<file path="src/rtl/meteor_pkg.sv">
// Shared constants, state encoding and overlap helper
// for the meteor playfield.
package meteor_pkg;

  localparam int SCREEN_W     = 160;
  localparam int SCREEN_H     = 120;
  localparam int METEOR_SZ    = 8;
  localparam int N_METEORS    = 4;
  localparam int SPAWN_PERIOD = 16;
  localparam logic [15:0] LFSR_SEED = 16'hACE1;

  localparam logic [8:0] Y_LIMIT =
    9'(SCREEN_H);
  localparam logic [7:0] X_SPAN =
    8'(SCREEN_W - METEOR_SZ);
  localparam logic [3:0] TIMER_LAST =
    4'(SPAWN_PERIOD - 1);
  localparam logic [8:0] SZ9 =
    9'(METEOR_SZ);

  typedef enum logic [1:0] {
    IDLE = 2'd0,
    RUN  = 2'd1,
    HIT  = 2'd2
  } state_t;

  function automatic logic near8(
    input logic [7:0] a,
    input logic [7:0] b
  );
    logic [8:0] d;
    if (a >= b) d = {1'b0, a} - {1'b0, b};
    else        d = {1'b0, b} - {1'b0, a};
    return d < SZ9;
  endfunction

endpackage

</file>
<file path="src/rtl/meteor_lfsr.sv">
// Free-running 16-bit Fibonacci LFSR,
// taps 16,14,13,11; only hard reset reseeds it.
module meteor_lfsr
  import meteor_pkg::*;
(
  input  logic        i_clk,
  input  logic        reset,
  output logic [15:0] out
);

  logic [15:0] lfsr_q, lfsr_d;
  logic        fb;

  assign fb = lfsr_q[15] ^ lfsr_q[13]
            ^ lfsr_q[12] ^ lfsr_q[10];
  assign lfsr_d = {lfsr_q[14:0], fb};
  assign out    = lfsr_q;

  always_ff @(posedge i_clk or posedge reset) begin
    if (reset) lfsr_q <= LFSR_SEED;
    else       lfsr_q <= lfsr_d;
  end

endmodule

</file>
<file path="src/rtl/meteor_field.sv">
// Meteor playfield: per-frame fall, timed spawn,
// dodge counting and player collision FSM.
module meteor_field
  import meteor_pkg::*;
(
  input  logic        i_clk,
  input  logic        reset,
  input  logic        restart,
  input  logic        enable,
  input  logic        frame,
  input  logic [7:0]  speed,
  input  logic [7:0]  player_x,
  input  logic [6:0]  player_y,
  output logic [31:0] meteor_x,
  output logic [27:0] meteor_y,
  output logic [3:0]  meteor_active,
  output logic [15:0] dodged,
  output logic        hit,
  output logic        running
);

  state_t state_q, state_d;

  logic [N_METEORS-1:0][7:0] x_q, x_d;
  logic [N_METEORS-1:0][6:0] y_q, y_d;
  logic [N_METEORS-1:0]      act_q, act_d;
  logic [15:0]               dod_q, dod_d;
  logic [3:0]                tim_q, tim_d;

  logic [15:0] lfsr;
  logic [7:0]  spawn_x;
  logic [8:0]  y_nxt;
  logic [2:0]  n_exit;
  logic [16:0] dod_sum;
  logic        spawned;
  logic        collide;

  meteor_lfsr u_lfsr (
    .i_clk (i_clk),
    .reset (reset),
    .out   (lfsr)
  );

  assign spawn_x = (lfsr[7:0] >= X_SPAN)
                 ? lfsr[7:0] - X_SPAN
                 : lfsr[7:0];

  always_comb begin
    state_d = state_q;
    x_d     = x_q;
    y_d     = y_q;
    act_d   = act_q;
    dod_d   = dod_q;
    tim_d   = tim_q;
    y_nxt   = '0;
    n_exit  = '0;
    dod_sum = '0;
    spawned = 1'b0;
    collide = 1'b0;
    if (restart) begin
      state_d = IDLE;
      x_d     = '0;
      y_d     = '0;
      act_d   = '0;
      dod_d   = '0;
      tim_d   = '0;
    end else begin
      unique case (state_q)
        IDLE: begin
          if (enable) state_d = RUN;
        end
        RUN: begin
          if (frame) begin
            tim_d = tim_q + 4'd1;
            for (int i = 0; i < N_METEORS; i++) begin
              if (act_q[i]) begin
                y_nxt = {2'b00, y_q[i]}
                      + {1'b0, speed};
                if (y_nxt >= Y_LIMIT) begin
                  act_d[i] = 1'b0;
                  n_exit   = n_exit + 3'd1;
                end else begin
                  y_d[i] = y_nxt[6:0];
                end
              end
            end
            dod_sum = {1'b0, dod_q} + 17'(n_exit);
            dod_d   = dod_sum[16] ? 16'hFFFF
                                  : dod_sum[15:0];
            // pick from the pre-move mask so freed slots wait a frame
            if (tim_q == TIMER_LAST) begin
              for (int i = 0; i < N_METEORS; i++) begin
                if (!spawned && !act_q[i]) begin
                  spawned  = 1'b1;
                  act_d[i] = 1'b1;
                  x_d[i]   = spawn_x;
                  y_d[i]   = '0;
                end
              end
            end
            for (int i = 0; i < N_METEORS; i++) begin
              if (act_d[i]
                  && near8(x_d[i], player_x)
                  && near8({1'b0, y_d[i]},
                           {1'b0, player_y}))
                collide = 1'b1;
            end
            if (collide) state_d = HIT;
          end
        end
        HIT: begin
          state_d = HIT;
        end
        default: state_d = IDLE;
      endcase
    end
  end

  always_ff @(posedge i_clk or posedge reset) begin
    if (reset) begin
      state_q <= IDLE;
      x_q     <= '0;
      y_q     <= '0;
      act_q   <= '0;
      dod_q   <= '0;
      tim_q   <= '0;
    end else begin
      state_q <= state_d;
      x_q     <= x_d;
      y_q     <= y_d;
      act_q   <= act_d;
      dod_q   <= dod_d;
      tim_q   <= tim_d;
    end
  end

  assign meteor_x      = x_q;
  assign meteor_y      = y_q;
  assign meteor_active = act_q;
  assign dodged        = dod_q;
  assign hit           = (state_q == HIT);
  assign running       = (state_q == RUN);

endmodule

</file>
<file path="config.mk">
export PLATFORM = asap7
export DESIGN_NAME = meteor_field
export DESIGN_NICKNAME = d
export VERILOG_FILES = /design/src/rtl/meteor_pkg.sv /design/src/rtl/meteor_lfsr.sv /design/src/rtl/meteor_field.sv
export SDC_FILE = /design/constraint.sdc
export NUM_CORES = 1
export LEC_CHECK = 0
export BUFFER_PORTS_ARGS = -buffer_cell BUFx2_ASAP7_75t_R
export CAP_MARGIN = 15
export CORE_AREA = 1 1 18.4 18.6
export CORNER = TC
export DETAILED_ROUTE_END_ITERATION = 10
export DIE_AREA = 0 0 19.4 19.6
export PLACE_DENSITY = 0.93
export SLEW_MARGIN = 30
export SYNTH_ARGS = -nofsm -noshare
export SYNTH_HDL_FRONTEND = slang
export SYNTH_SLANG_ARGS = --single-unit
</file>
<file path="constraint.sdc">
# times in ps, capacitances in fF
create_clock -name i_clk -period 1965 [get_ports i_clk]
set_clock_uncertainty 5 [all_clocks]
set_input_delay 491.25 -clock i_clk [delete_from_list [all_inputs] [get_ports i_clk]]
set_output_delay 491.25 -clock i_clk [all_outputs]
set_load 2 [all_outputs]
</file>
[After elaboration in Yosys (flattened, before gate mapping)]
Cells that the tools add are included.
Word-level totals
  bits in registers: 102
  input port bits: 28
  logic and storage cells: 227
Operators by class
  $add $sub $neg: 26
  $lt $le $gt $ge: 21
  eq/ne operators: 6
  mux-type cells: 136
  bitwise gates (word level): 3
  reductions and logical operators: 22
Operators with widths (count)
  9-bit two-way mux: 32
  32-bit two-way mux: 7
  28-bit two-way mux: 7
  7-bit two-way mux: 12
  9-bit by 4-bit < comparator with 1-bit output, second input constant: 8
  8-bit by 8-bit subtractor with 9-bit output: 8
  16-bit two-way mux: 4
  7-bit by 7-bit subtractor with 8-bit output: 8
  3-bit two-way mux: 18
  4-bit two-way mux: 10
  8-bit two-way mux: 5
  7-bit by 8-bit adder with 9-bit output: 4
  9-bit by 7-bit greater-or-equal comparator with 1-bit output, second input constant: 4
  1-bit two-way mux: 36
  8-bit greater-or-equal comparator: 4
  7-bit greater-or-equal comparator: 4
  16-bit by 3-bit adder with 17-bit output: 1
  1-bit logical AND: 11
  3-bit by 1-bit adder with 3-bit output, second input constant: 3
  8-bit greater-or-equal comparator, second input constant: 1
  2-bit two-way mux: 4
  8-bit subtractor, second input constant: 1
  1-bit logical NOT: 6
  3-bit != test, second input constant: 2
  other kinds (11): 14

[Longest topological paths before layout]
Gate-level depths: netlist of the first run.
  depth in word-level cells: 45
  mapped depth: 24

[Modules after synthesis]
From an unflattened synthesis of the first run, not the netlist that was laid out.
Second synthesis, totals
  cell total of the unflattened synthesis: 1428
  area total of the unflattened synthesis: 176.520 µm²
Modules (own cells, without submodules)
  meteor_field: instances 1, cells an instance 1391, area an instance 169.143 µm², sequential area each 32.601 µm²
  meteor_lfsr: instances 1, cells an instance 37, area an instance 7.377 µm², sequential area each 6.065 µm²

[Worst setup path after synthesis of the first run]
Ideal clock, no wire load.
  path kind: input to register
  from: input port speed[0]
  to: register dod_q[15] (netlist: dodged[15])
  library setup time: 22.7 ps
  data arrival time: 1246.2 ps
  required time: 1937.3 ps
  setup slack: 691.1 ps
  stages on the path: 23
  path through: BUFx2 > AND2x2 > FAx1 > INVx1 > MAJx2 > MAJx2 > XNOR2x2 > OR4x1 > OA21x2 > NOR2x1 > FAx1 > OR2x2 > XNOR2x2 > FAx1 > FAx1 > OR4x1 > OR3x1 > OR3x1 > OR3x1 > OR3x1 > OR2x2 > OA21x2 > NOR2x1
Between the ends
  cells in the longest elaborated chain, start to end: 30
  elaborated cells on any way between the ends: 36
RTL lines
  start, declared: RTL line meteor_field.sv:11  | input logic [7:0] speed,
  7-bit by 8-bit adder with 9-bit output: RTL line meteor_field.sv:78  | + {1'b0, speed};
  9-bit by 7-bit greater-or-equal comparator with 1-bit output: RTL line meteor_field.sv:79  | if (y_nxt >= Y_LIMIT) begin
  1-bit two-way mux: RTL line meteor_field.sv:79
  1-bit two-way mux: RTL line meteor_field.sv:76  | if (act_q[i]) begin
  3-bit two-way mux: RTL line meteor_field.sv:73  | if (frame) begin
  3-bit two-way mux: RTL line meteor_field.sv:68  | unique case (state_q)
  3-bit two-way mux: RTL line meteor_field.sv:60  | if (restart) begin
  3-bit by 1-bit adder with 3-bit output: RTL line meteor_field.sv:81  | n_exit = n_exit + 3'd1;
  [... 14 more ...]
  3-bit two-way mux *: RTL line meteor_field.sv:73
  3-bit two-way mux *: RTL line meteor_field.sv:68
  3-bit two-way mux *: RTL line meteor_field.sv:60
  16-bit by 3-bit adder with 17-bit output *: RTL line meteor_field.sv:87  | dod_sum = {1'b0, dod_q} + 17'(n_exit);
  16-bit two-way mux *: RTL line meteor_field.sv:88  | dod_d = dod_sum[16] ? 16'hFFFF
  16-bit two-way mux *: RTL line meteor_field.sv:73
  16-bit two-way mux *: RTL line meteor_field.sv:68
  16-bit two-way mux *: RTL line meteor_field.sv:60
  end signal, assigned: RTL line meteor_field.sv:132  | dod_q <= dod_d;
  end, declared: RTL line meteor_field.sv:27  | logic [15:0] dod_q, dod_d;
Mark *: on every way between the ends. The rest lies on a longest branch, timed or not. The select of a mux whose other input is x is not followed.
A chain may end at the register's enable or synchronous reset.

[Final worst setup path of the first run]
  from: input port speed[0]
  to: register dod_q[4] (netlist: dodged[4])
Same word-level chain as after synthesis.

==> flow_summary.ini, run 1 <==
[critical_path]
r2r-start = meteor_y[7]
r2r_cells = 23
end_kind = flop
cp_data_required_time_ps = 2011
reg2reg_slack_ps = 1037
arrival_ps = 1317
r2r_end = dodged[4]
crit_type = input pin to flop
cp-start-kind = input pin
crit_fanout = 12

[finish]
fillers = 1342
fin_nets = 1692
drive_gt1_frac = 0.403
insertedDiodeCount = 0
synthToLayoutAreaGrowth_pct = 6.67

[logic_synthesis]
synth_most_common_cell = INVx1
synthDistinctLibCells = 48
synthArstFlopShare = 1.00
synth_common_cells = 152 x INVx1, 114 x NAND2x1, 109 x AO21x1, 102 x DFFASRHQNx1, 100 x AND2x2
ys_seq_area_frac = 0.206
syn-cell-area_um2 = 187
yosysWarnings = 1
synthFlopType = DFFASRHQNx1
synth_area_per_cell_um2 = 0.124
synth_area_leaders = DFFASRHQNx1 21%, XNOR2x2 6.4%, OA211x2 6.0%, NAND2x1 5.3%, AO21x1 5.1%
yosysTopAreaCellShare = 0.206
synth-seq-cells = 102
synth.largest_area_cell = DFFASRHQNx1
synth_cells = 1515

[timing]
finalCritPeriodShare = 0.647
setup_viol = 0
rsz0062_at_grt = false
worst_slew_pin_slew_ps = 207
finalHoldViolCount = 0
relSlewSlack = 0.353
timing.hold.ws_ps = 40.7
fmax_mhz = 787
tns_ps = 0
min_period_ps = 1271
drv_slew = 0

[die]
fp.dieW_um = 19.4
coreArea_um2 = 300
die_area_um2 = 380
rows = 64
die_h_um = 19.6
ios = 110
start_util = 0.626

[clock_tree]
cts_num_sinks = 102
htreeDepth = 3
clk_pin_slew_ps = 31
ctsLongestPathBuffers = 2
clock_latency_ps = 72
cts-resized-gates = 0
cts_made_buffers = 9
cts-root-buf = BUFx4
cts_tree = built
post-cts-setup-buffers = 0
cts_hold_buf = 0

[detailed_routing]
wl_per_cell_um = 2.60
drt-pass1-iter-count = 6
drc = 0
vias_per_cell = 8.82
ant_nets = 0
via_count = 15786
drt_iter0_markers = 432
drt-total-wl_um = 4650

[min_path]
holdCritPathClass = flop to flop
min_to = u_lfsr.out[15]
min_delay_path_depth = 1
worstHoldStart = u_lfsr.out[14]

[run]
cap_violations = 0

[placement]
place_congestion = 0.619
dpl.hpwl_um = 3680
port_buffers = 109

[grt]
grt_max_degree = 67
grt_usage = 0.144
grt_overflow_total = 0
grt_pass1_wl_um = 7130
grt_pass1_vias = 13737

[status]
status = completed

[power_and_ir_drop]
peakVddDrop_v = 0.000530
power_density_nw_per_um2 = 1650
p_leak_nw = 162
==> cell families after synthesis <==
logic type | after synthesis | share of synthesized area
other | 1 | 0.000233
buffers and inverters | 242 | 0.0723
AND/OR/NAND/NOR | 523 | 0.260
flip-flops | 102 | 0.206
AO/OA/AOI/OAI | 493 | 0.336
adder cells (fa/ha/maj) | 59 | 0.0440
XOR/XNOR | 95 | 0.0814
==> through the flow <==
step	setup slack (ps)	instances	instance area [um2]	util	total power, mW
finish	694	1790	200	0.668	0.329
global route	677	1790	200	0.668	0.338
CTS	703	1790	200	0.668	0.326
detailed placement	630	1774	198	0.661	0.292
global placement	647	1771	197	0.659	0.286
floorplan	691	1616	192	-	0.261
==> cell usage in the layout (no fill, tap or decap), drive strengths merged, types with 52 or more instances in the layout <==
master and count:
XNOR2 77, MAJ 52, AND2 100, DFFASRHQN 102, NAND2 114, OR2 54
NOR2 52, OR3 62, INV 160, BUF 127, OA21 64, AO21 109
TIEHI 102, OA211 97
==> critical path, cell delays in order <==
cell and delay, ps:
BUFx2 31, AND2x2 31, FAx1 29, INVx1 19
MAJx2 33, MAJx2 29, XNOR2x2 30, OR4x1 55
OA21x2 37, NOR2x1 17, FAx1 67, OR2x2 36
XNOR2x2 39, FAx1 30, FAx1 46, OR4x1 57
OR3x1 39, OR3x1 41, OR3x1 42, OR2x2 34
AND2x2 32, NAND2x1 18, OA211x2 28
==> how the worst max path moves through the flow <==
stage	to	start	slack, ps
floorplan	dodged[15]	speed[0]	691
global placement	dodged[4]	speed[2]	647
detailed placement	dodged[4]	speed[0]	630
CTS	dodged[4]	speed[0]	703
global route	dodged[4]	speed[0]	677
finish	dodged[4]	speed[0]	694
==> power by group <==
part	internal [mW]	switching, mW	total, mW
clock	0.0121	0.0226	0.0348
sequential	0.0497	0.00907	0.0588
combinational	0.112	0.123	0.236
==> per-layer routing <==
metal / global-route usage / up-vias / share of wire / routed length [um]
M3: 0.298 / 1593 / 0.50 / 2310
M5: 0.0277 / 4 / 0.028 / 128
M7: 0.000743 / - / 0.00043 / 2
M4: 0.0468 / 170 / 0.18 / 816
M2: 0.324 / 8404 / 0.30 / 1380
M1: - / 5613 / - / -
M6: 0.00115 / 2 / 0.0019 / 9
==> flip-flops by register name (all words and copies together), names as in the netlist <==
| signal | cells |
|---|---|
| meteor_y | 28 |
| meteor_x | 32 |
| dodged | 16 |
| state_q | 2 |
| tim_q | 4 |
| u_lfsr.out | 16 |
| meteor_active | 4 |
==> area by class of cell <==
type	instances	area, um2	share of cell area
tap	128	3.73	0.0187
multi-input combinational	1170	135	0.676
timing repair buffer	116	9.08	0.0454
tie	102	4.46	0.0223
clock inverter	5	0.729	0.00364
sequential	102	38.7	0.193
clock buffer	11	1.17	0.00583
inverter	156	6.94	0.0347
No activity file was read; power rests on OpenSTA's default activity.
==> run 2, diff against run 1 <==
--- a/config.mk
+++ b/config.mk
@@ -5,13 +5,14 @@
 export SDC_FILE = /design/constraint.sdc
 export NUM_CORES = 1
 export LEC_CHECK = 0
+export ABC_AREA = 1
 export BUFFER_PORTS_ARGS = -buffer_cell BUFx2_ASAP7_75t_R
 export CAP_MARGIN = 15
-export CORE_AREA = 1 1 18.4 18.6
+export CORE_AREA = 1 1 19.4 19.6
 export CORNER = TC
 export DETAILED_ROUTE_END_ITERATION = 10
-export DIE_AREA = 0 0 19.4 19.6
-export PLACE_DENSITY = 0.93
+export DIE_AREA = 0 0 20.4 20.6
+export PLACE_DENSITY = 0.88
 export SLEW_MARGIN = 30
 export SYNTH_ARGS = -nofsm -noshare
 export SYNTH_HDL_FRONTEND = slang
==> constraint.sdc (replaced) <==
# times in ps, capacitances in fF
create_clock -name i_clk -period 1070 [get_ports i_clk]
set_clock_uncertainty 5 [all_clocks]
set_input_delay 267.5 -clock i_clk [delete_from_list [all_inputs] [get_ports i_clk]]
set_output_delay 267.5 -clock i_clk [all_outputs]
set_load 2 [all_outputs]
==> flow_summary.ini, run 2 <==
[status]
status = completed

[die]
rows = 68
start_util = 0.556
coreArea_um2 = 337
die_h_um = 20.6
die_area_um2 = 420
ios = 110
fp.dieW_um = 20.4

[clock_tree]
cts-root-buf = BUFx4
cts_made_buffers = 9
cts_hold_buf = 0
cts-resized-gates = 0
ctsLongestPathBuffers = 2
clk_pin_slew_ps = 32
clock_latency_ps = 73
cts_tree = built
cts_num_sinks = 102
post-cts-setup-buffers = 0
htreeDepth = 3

[power_and_ir_drop]
p_sw_mw = 0.0944
seqPwrFrac = 0.311
p_leak_nw = 161
comb_power_share = 0.357
p_int_mw = 0.104
clkPwrFrac = 0.333
peakVddDrop_v = 0.000588
p_total_mw = 0.198
power_density_nw_per_um2 = 981
swShare = 0.477

[logic_synthesis]
synth.largest_area_cell = DFFASRHQNx1
syn-cell-area_um2 = 187
synth_common_cells = 289 x INVx1, 207 x NOR2x1, 198 x NAND2x1, 165 x OAI21x1, 155 x AOI21x1
synthArstFlopShare = 1.00
synthDistinctLibCells = 40
synth_area_leaders = DFFASRHQNx1 21%, OAI21x1 10%, NOR2x1 9.7%, AOI21x1 9.7%, NAND2x1 9.2%
ys_seq_area_frac = 0.206
synth_area_per_cell_um2 = 0.114
synth_cells = 1645
synth_most_common_cell = INVx1
synth-seq-cells = 102
yosysTopAreaCellShare = 0.206
yosysWarnings = 1
synthFlopType = DFFASRHQNx1

[placement]
port_buffers = 109
pre_cts_ws_ps = -11.3
dpl.hpwl_um = 3450
place_congestion = 0.624

[timing]
min_period_ps = 1021
relSlewSlack = 0.432
fmax_mhz = 979
finalHoldViolCount = 0
worst_slew_pin_slew_ps = 182
drv_slew = 0
timing.hold.ws_ps = 40.7
finalCritPeriodShare = 0.954
rsz0062_at_grt = false
setup_viol = 0
setup_slack_ps = 49.0

[finish]
final_common_cell = INVx1
drive_gt1_frac = 0.192
fin_nets = 1862
synthToLayoutAreaGrowth_pct = 7.83
largest_reg_flops = 32
layout_common_cells = 288 x INVx1, 207 x NOR2x1, 198 x NAND2x1
insertedDiodeCount = 0

[grt]
grt_usage = 0.121
grt_max_degree = 61
grt_overflow_total = 0
grt_pass1_wl_um = 6630
grt_pass1_vias = 13528

[detailed_routing]
drt-pass1-iter-count = 4
vias_per_cell = 7.37
via_count = 14500
drt_iter0_markers = 290
drc = 0
drt-total-wl_um = 4180
ant_nets = 0
wl_per_cell_um = 2.12

[critical_path]
end_kind = flop
r2r_cells = 28
crit_fanout = 6
cp_data_required_time_ps = 1114
critPathMaxStageDelay_ps = 76
crit_family = simple AND/OR/NAND/NOR gates
crit_type = input pin to flop
crit_top_cell = INVx1
r2r-start = meteor_y[14]
cpMaxStageDelayCell = FAx1
cp-start-kind = input pin
r2r_end = dodged[6]
arrival_ps = 1065
reg2reg_slack_ps = 189
path_buf_inv = 6

[min_path]
min_delay_path_depth = 1
min_to = u_lfsr.out[15]
holdCritPathClass = flop to flop
worstHoldStart = u_lfsr.out[14]

[run]
cap_violations = 0
## run 2: worst max path at each step
stage,startpoint,end,slack [ps],cells past startpoint
3_3_place_gp,speed[0],dodged[2],-5,28
6_report,speed[0],dodged[6],49,28
2_1_floorplan,speed[0],dodged[6],29,28
3_5_place_dp,speed[0],dodged[2],-11,28
5_1_grt,speed[0],dodged[4],29,28
4_1_cts,speed[0],dodged[6],59,28
## run 2: power by group through the flow
stage	clock (mW)	sequential [mW]	combinational (mW)
2_1_floorplan	0	0.0638	0.0630
3_3_place_gp	0	0.0638	0.0689
3_5_place_dp	0	0.0638	0.0701
4_1_cts	0.0663	0.0615	0.0702
5_1_grt	0.0693	0.0615	0.0739
6_report	0.0659	0.0615	0.0707
## run 2: cell families after synthesis
logic type      Yosys count  synth area share
flops                   102             0.206
xor+xnor                 88            0.0758
buf+inv                 367             0.100
simple gates            557             0.286
other cells               1          0.000234
compound gates          520             0.321
fa+ha+maj                10           0.00973
## run 2: area by class of cell
class / count / area (um2)
fill: 1681 / 135
multi-input combinational: 1175 / 130
sequential: 102 / 38.7
inverter: 321 / 14.6
timing repair buffer: 116 / 8.56
tie: 102 / 4.46
tap: 136 / 3.97
clock inverter: 7 / 1.01
clock buffer: 9 / 0.919
## run 2: per-stage QoR
step / std cells / util / cell area (um2) / TNS [ps]
2_1_floorplan: 1746 / - / 192 / 0
3_3_place_gp: 1952 / 0.593 / 200 / -18.2
3_5_place_dp: 1952 / 0.593 / 200 / -43.2
4_1_cts: 1968 / 0.599 / 202 / 0
5_1_grt: 1968 / 0.599 / 202 / 0
6_report: 1968 / 0.599 / 202 / 0
## run 2: per-layer routing
metal,wire [um],share of wire,up-vias,track usage
M7,0,0,-,0
M6,2,0.00048,0,0
M5,104,0.025,4,0.0239
M4,530,0.13,121,0.0277
M3,2200,0.53,1020,0.262
M2,1340,0.32,7823,0.270
M1,-,-,5532,-
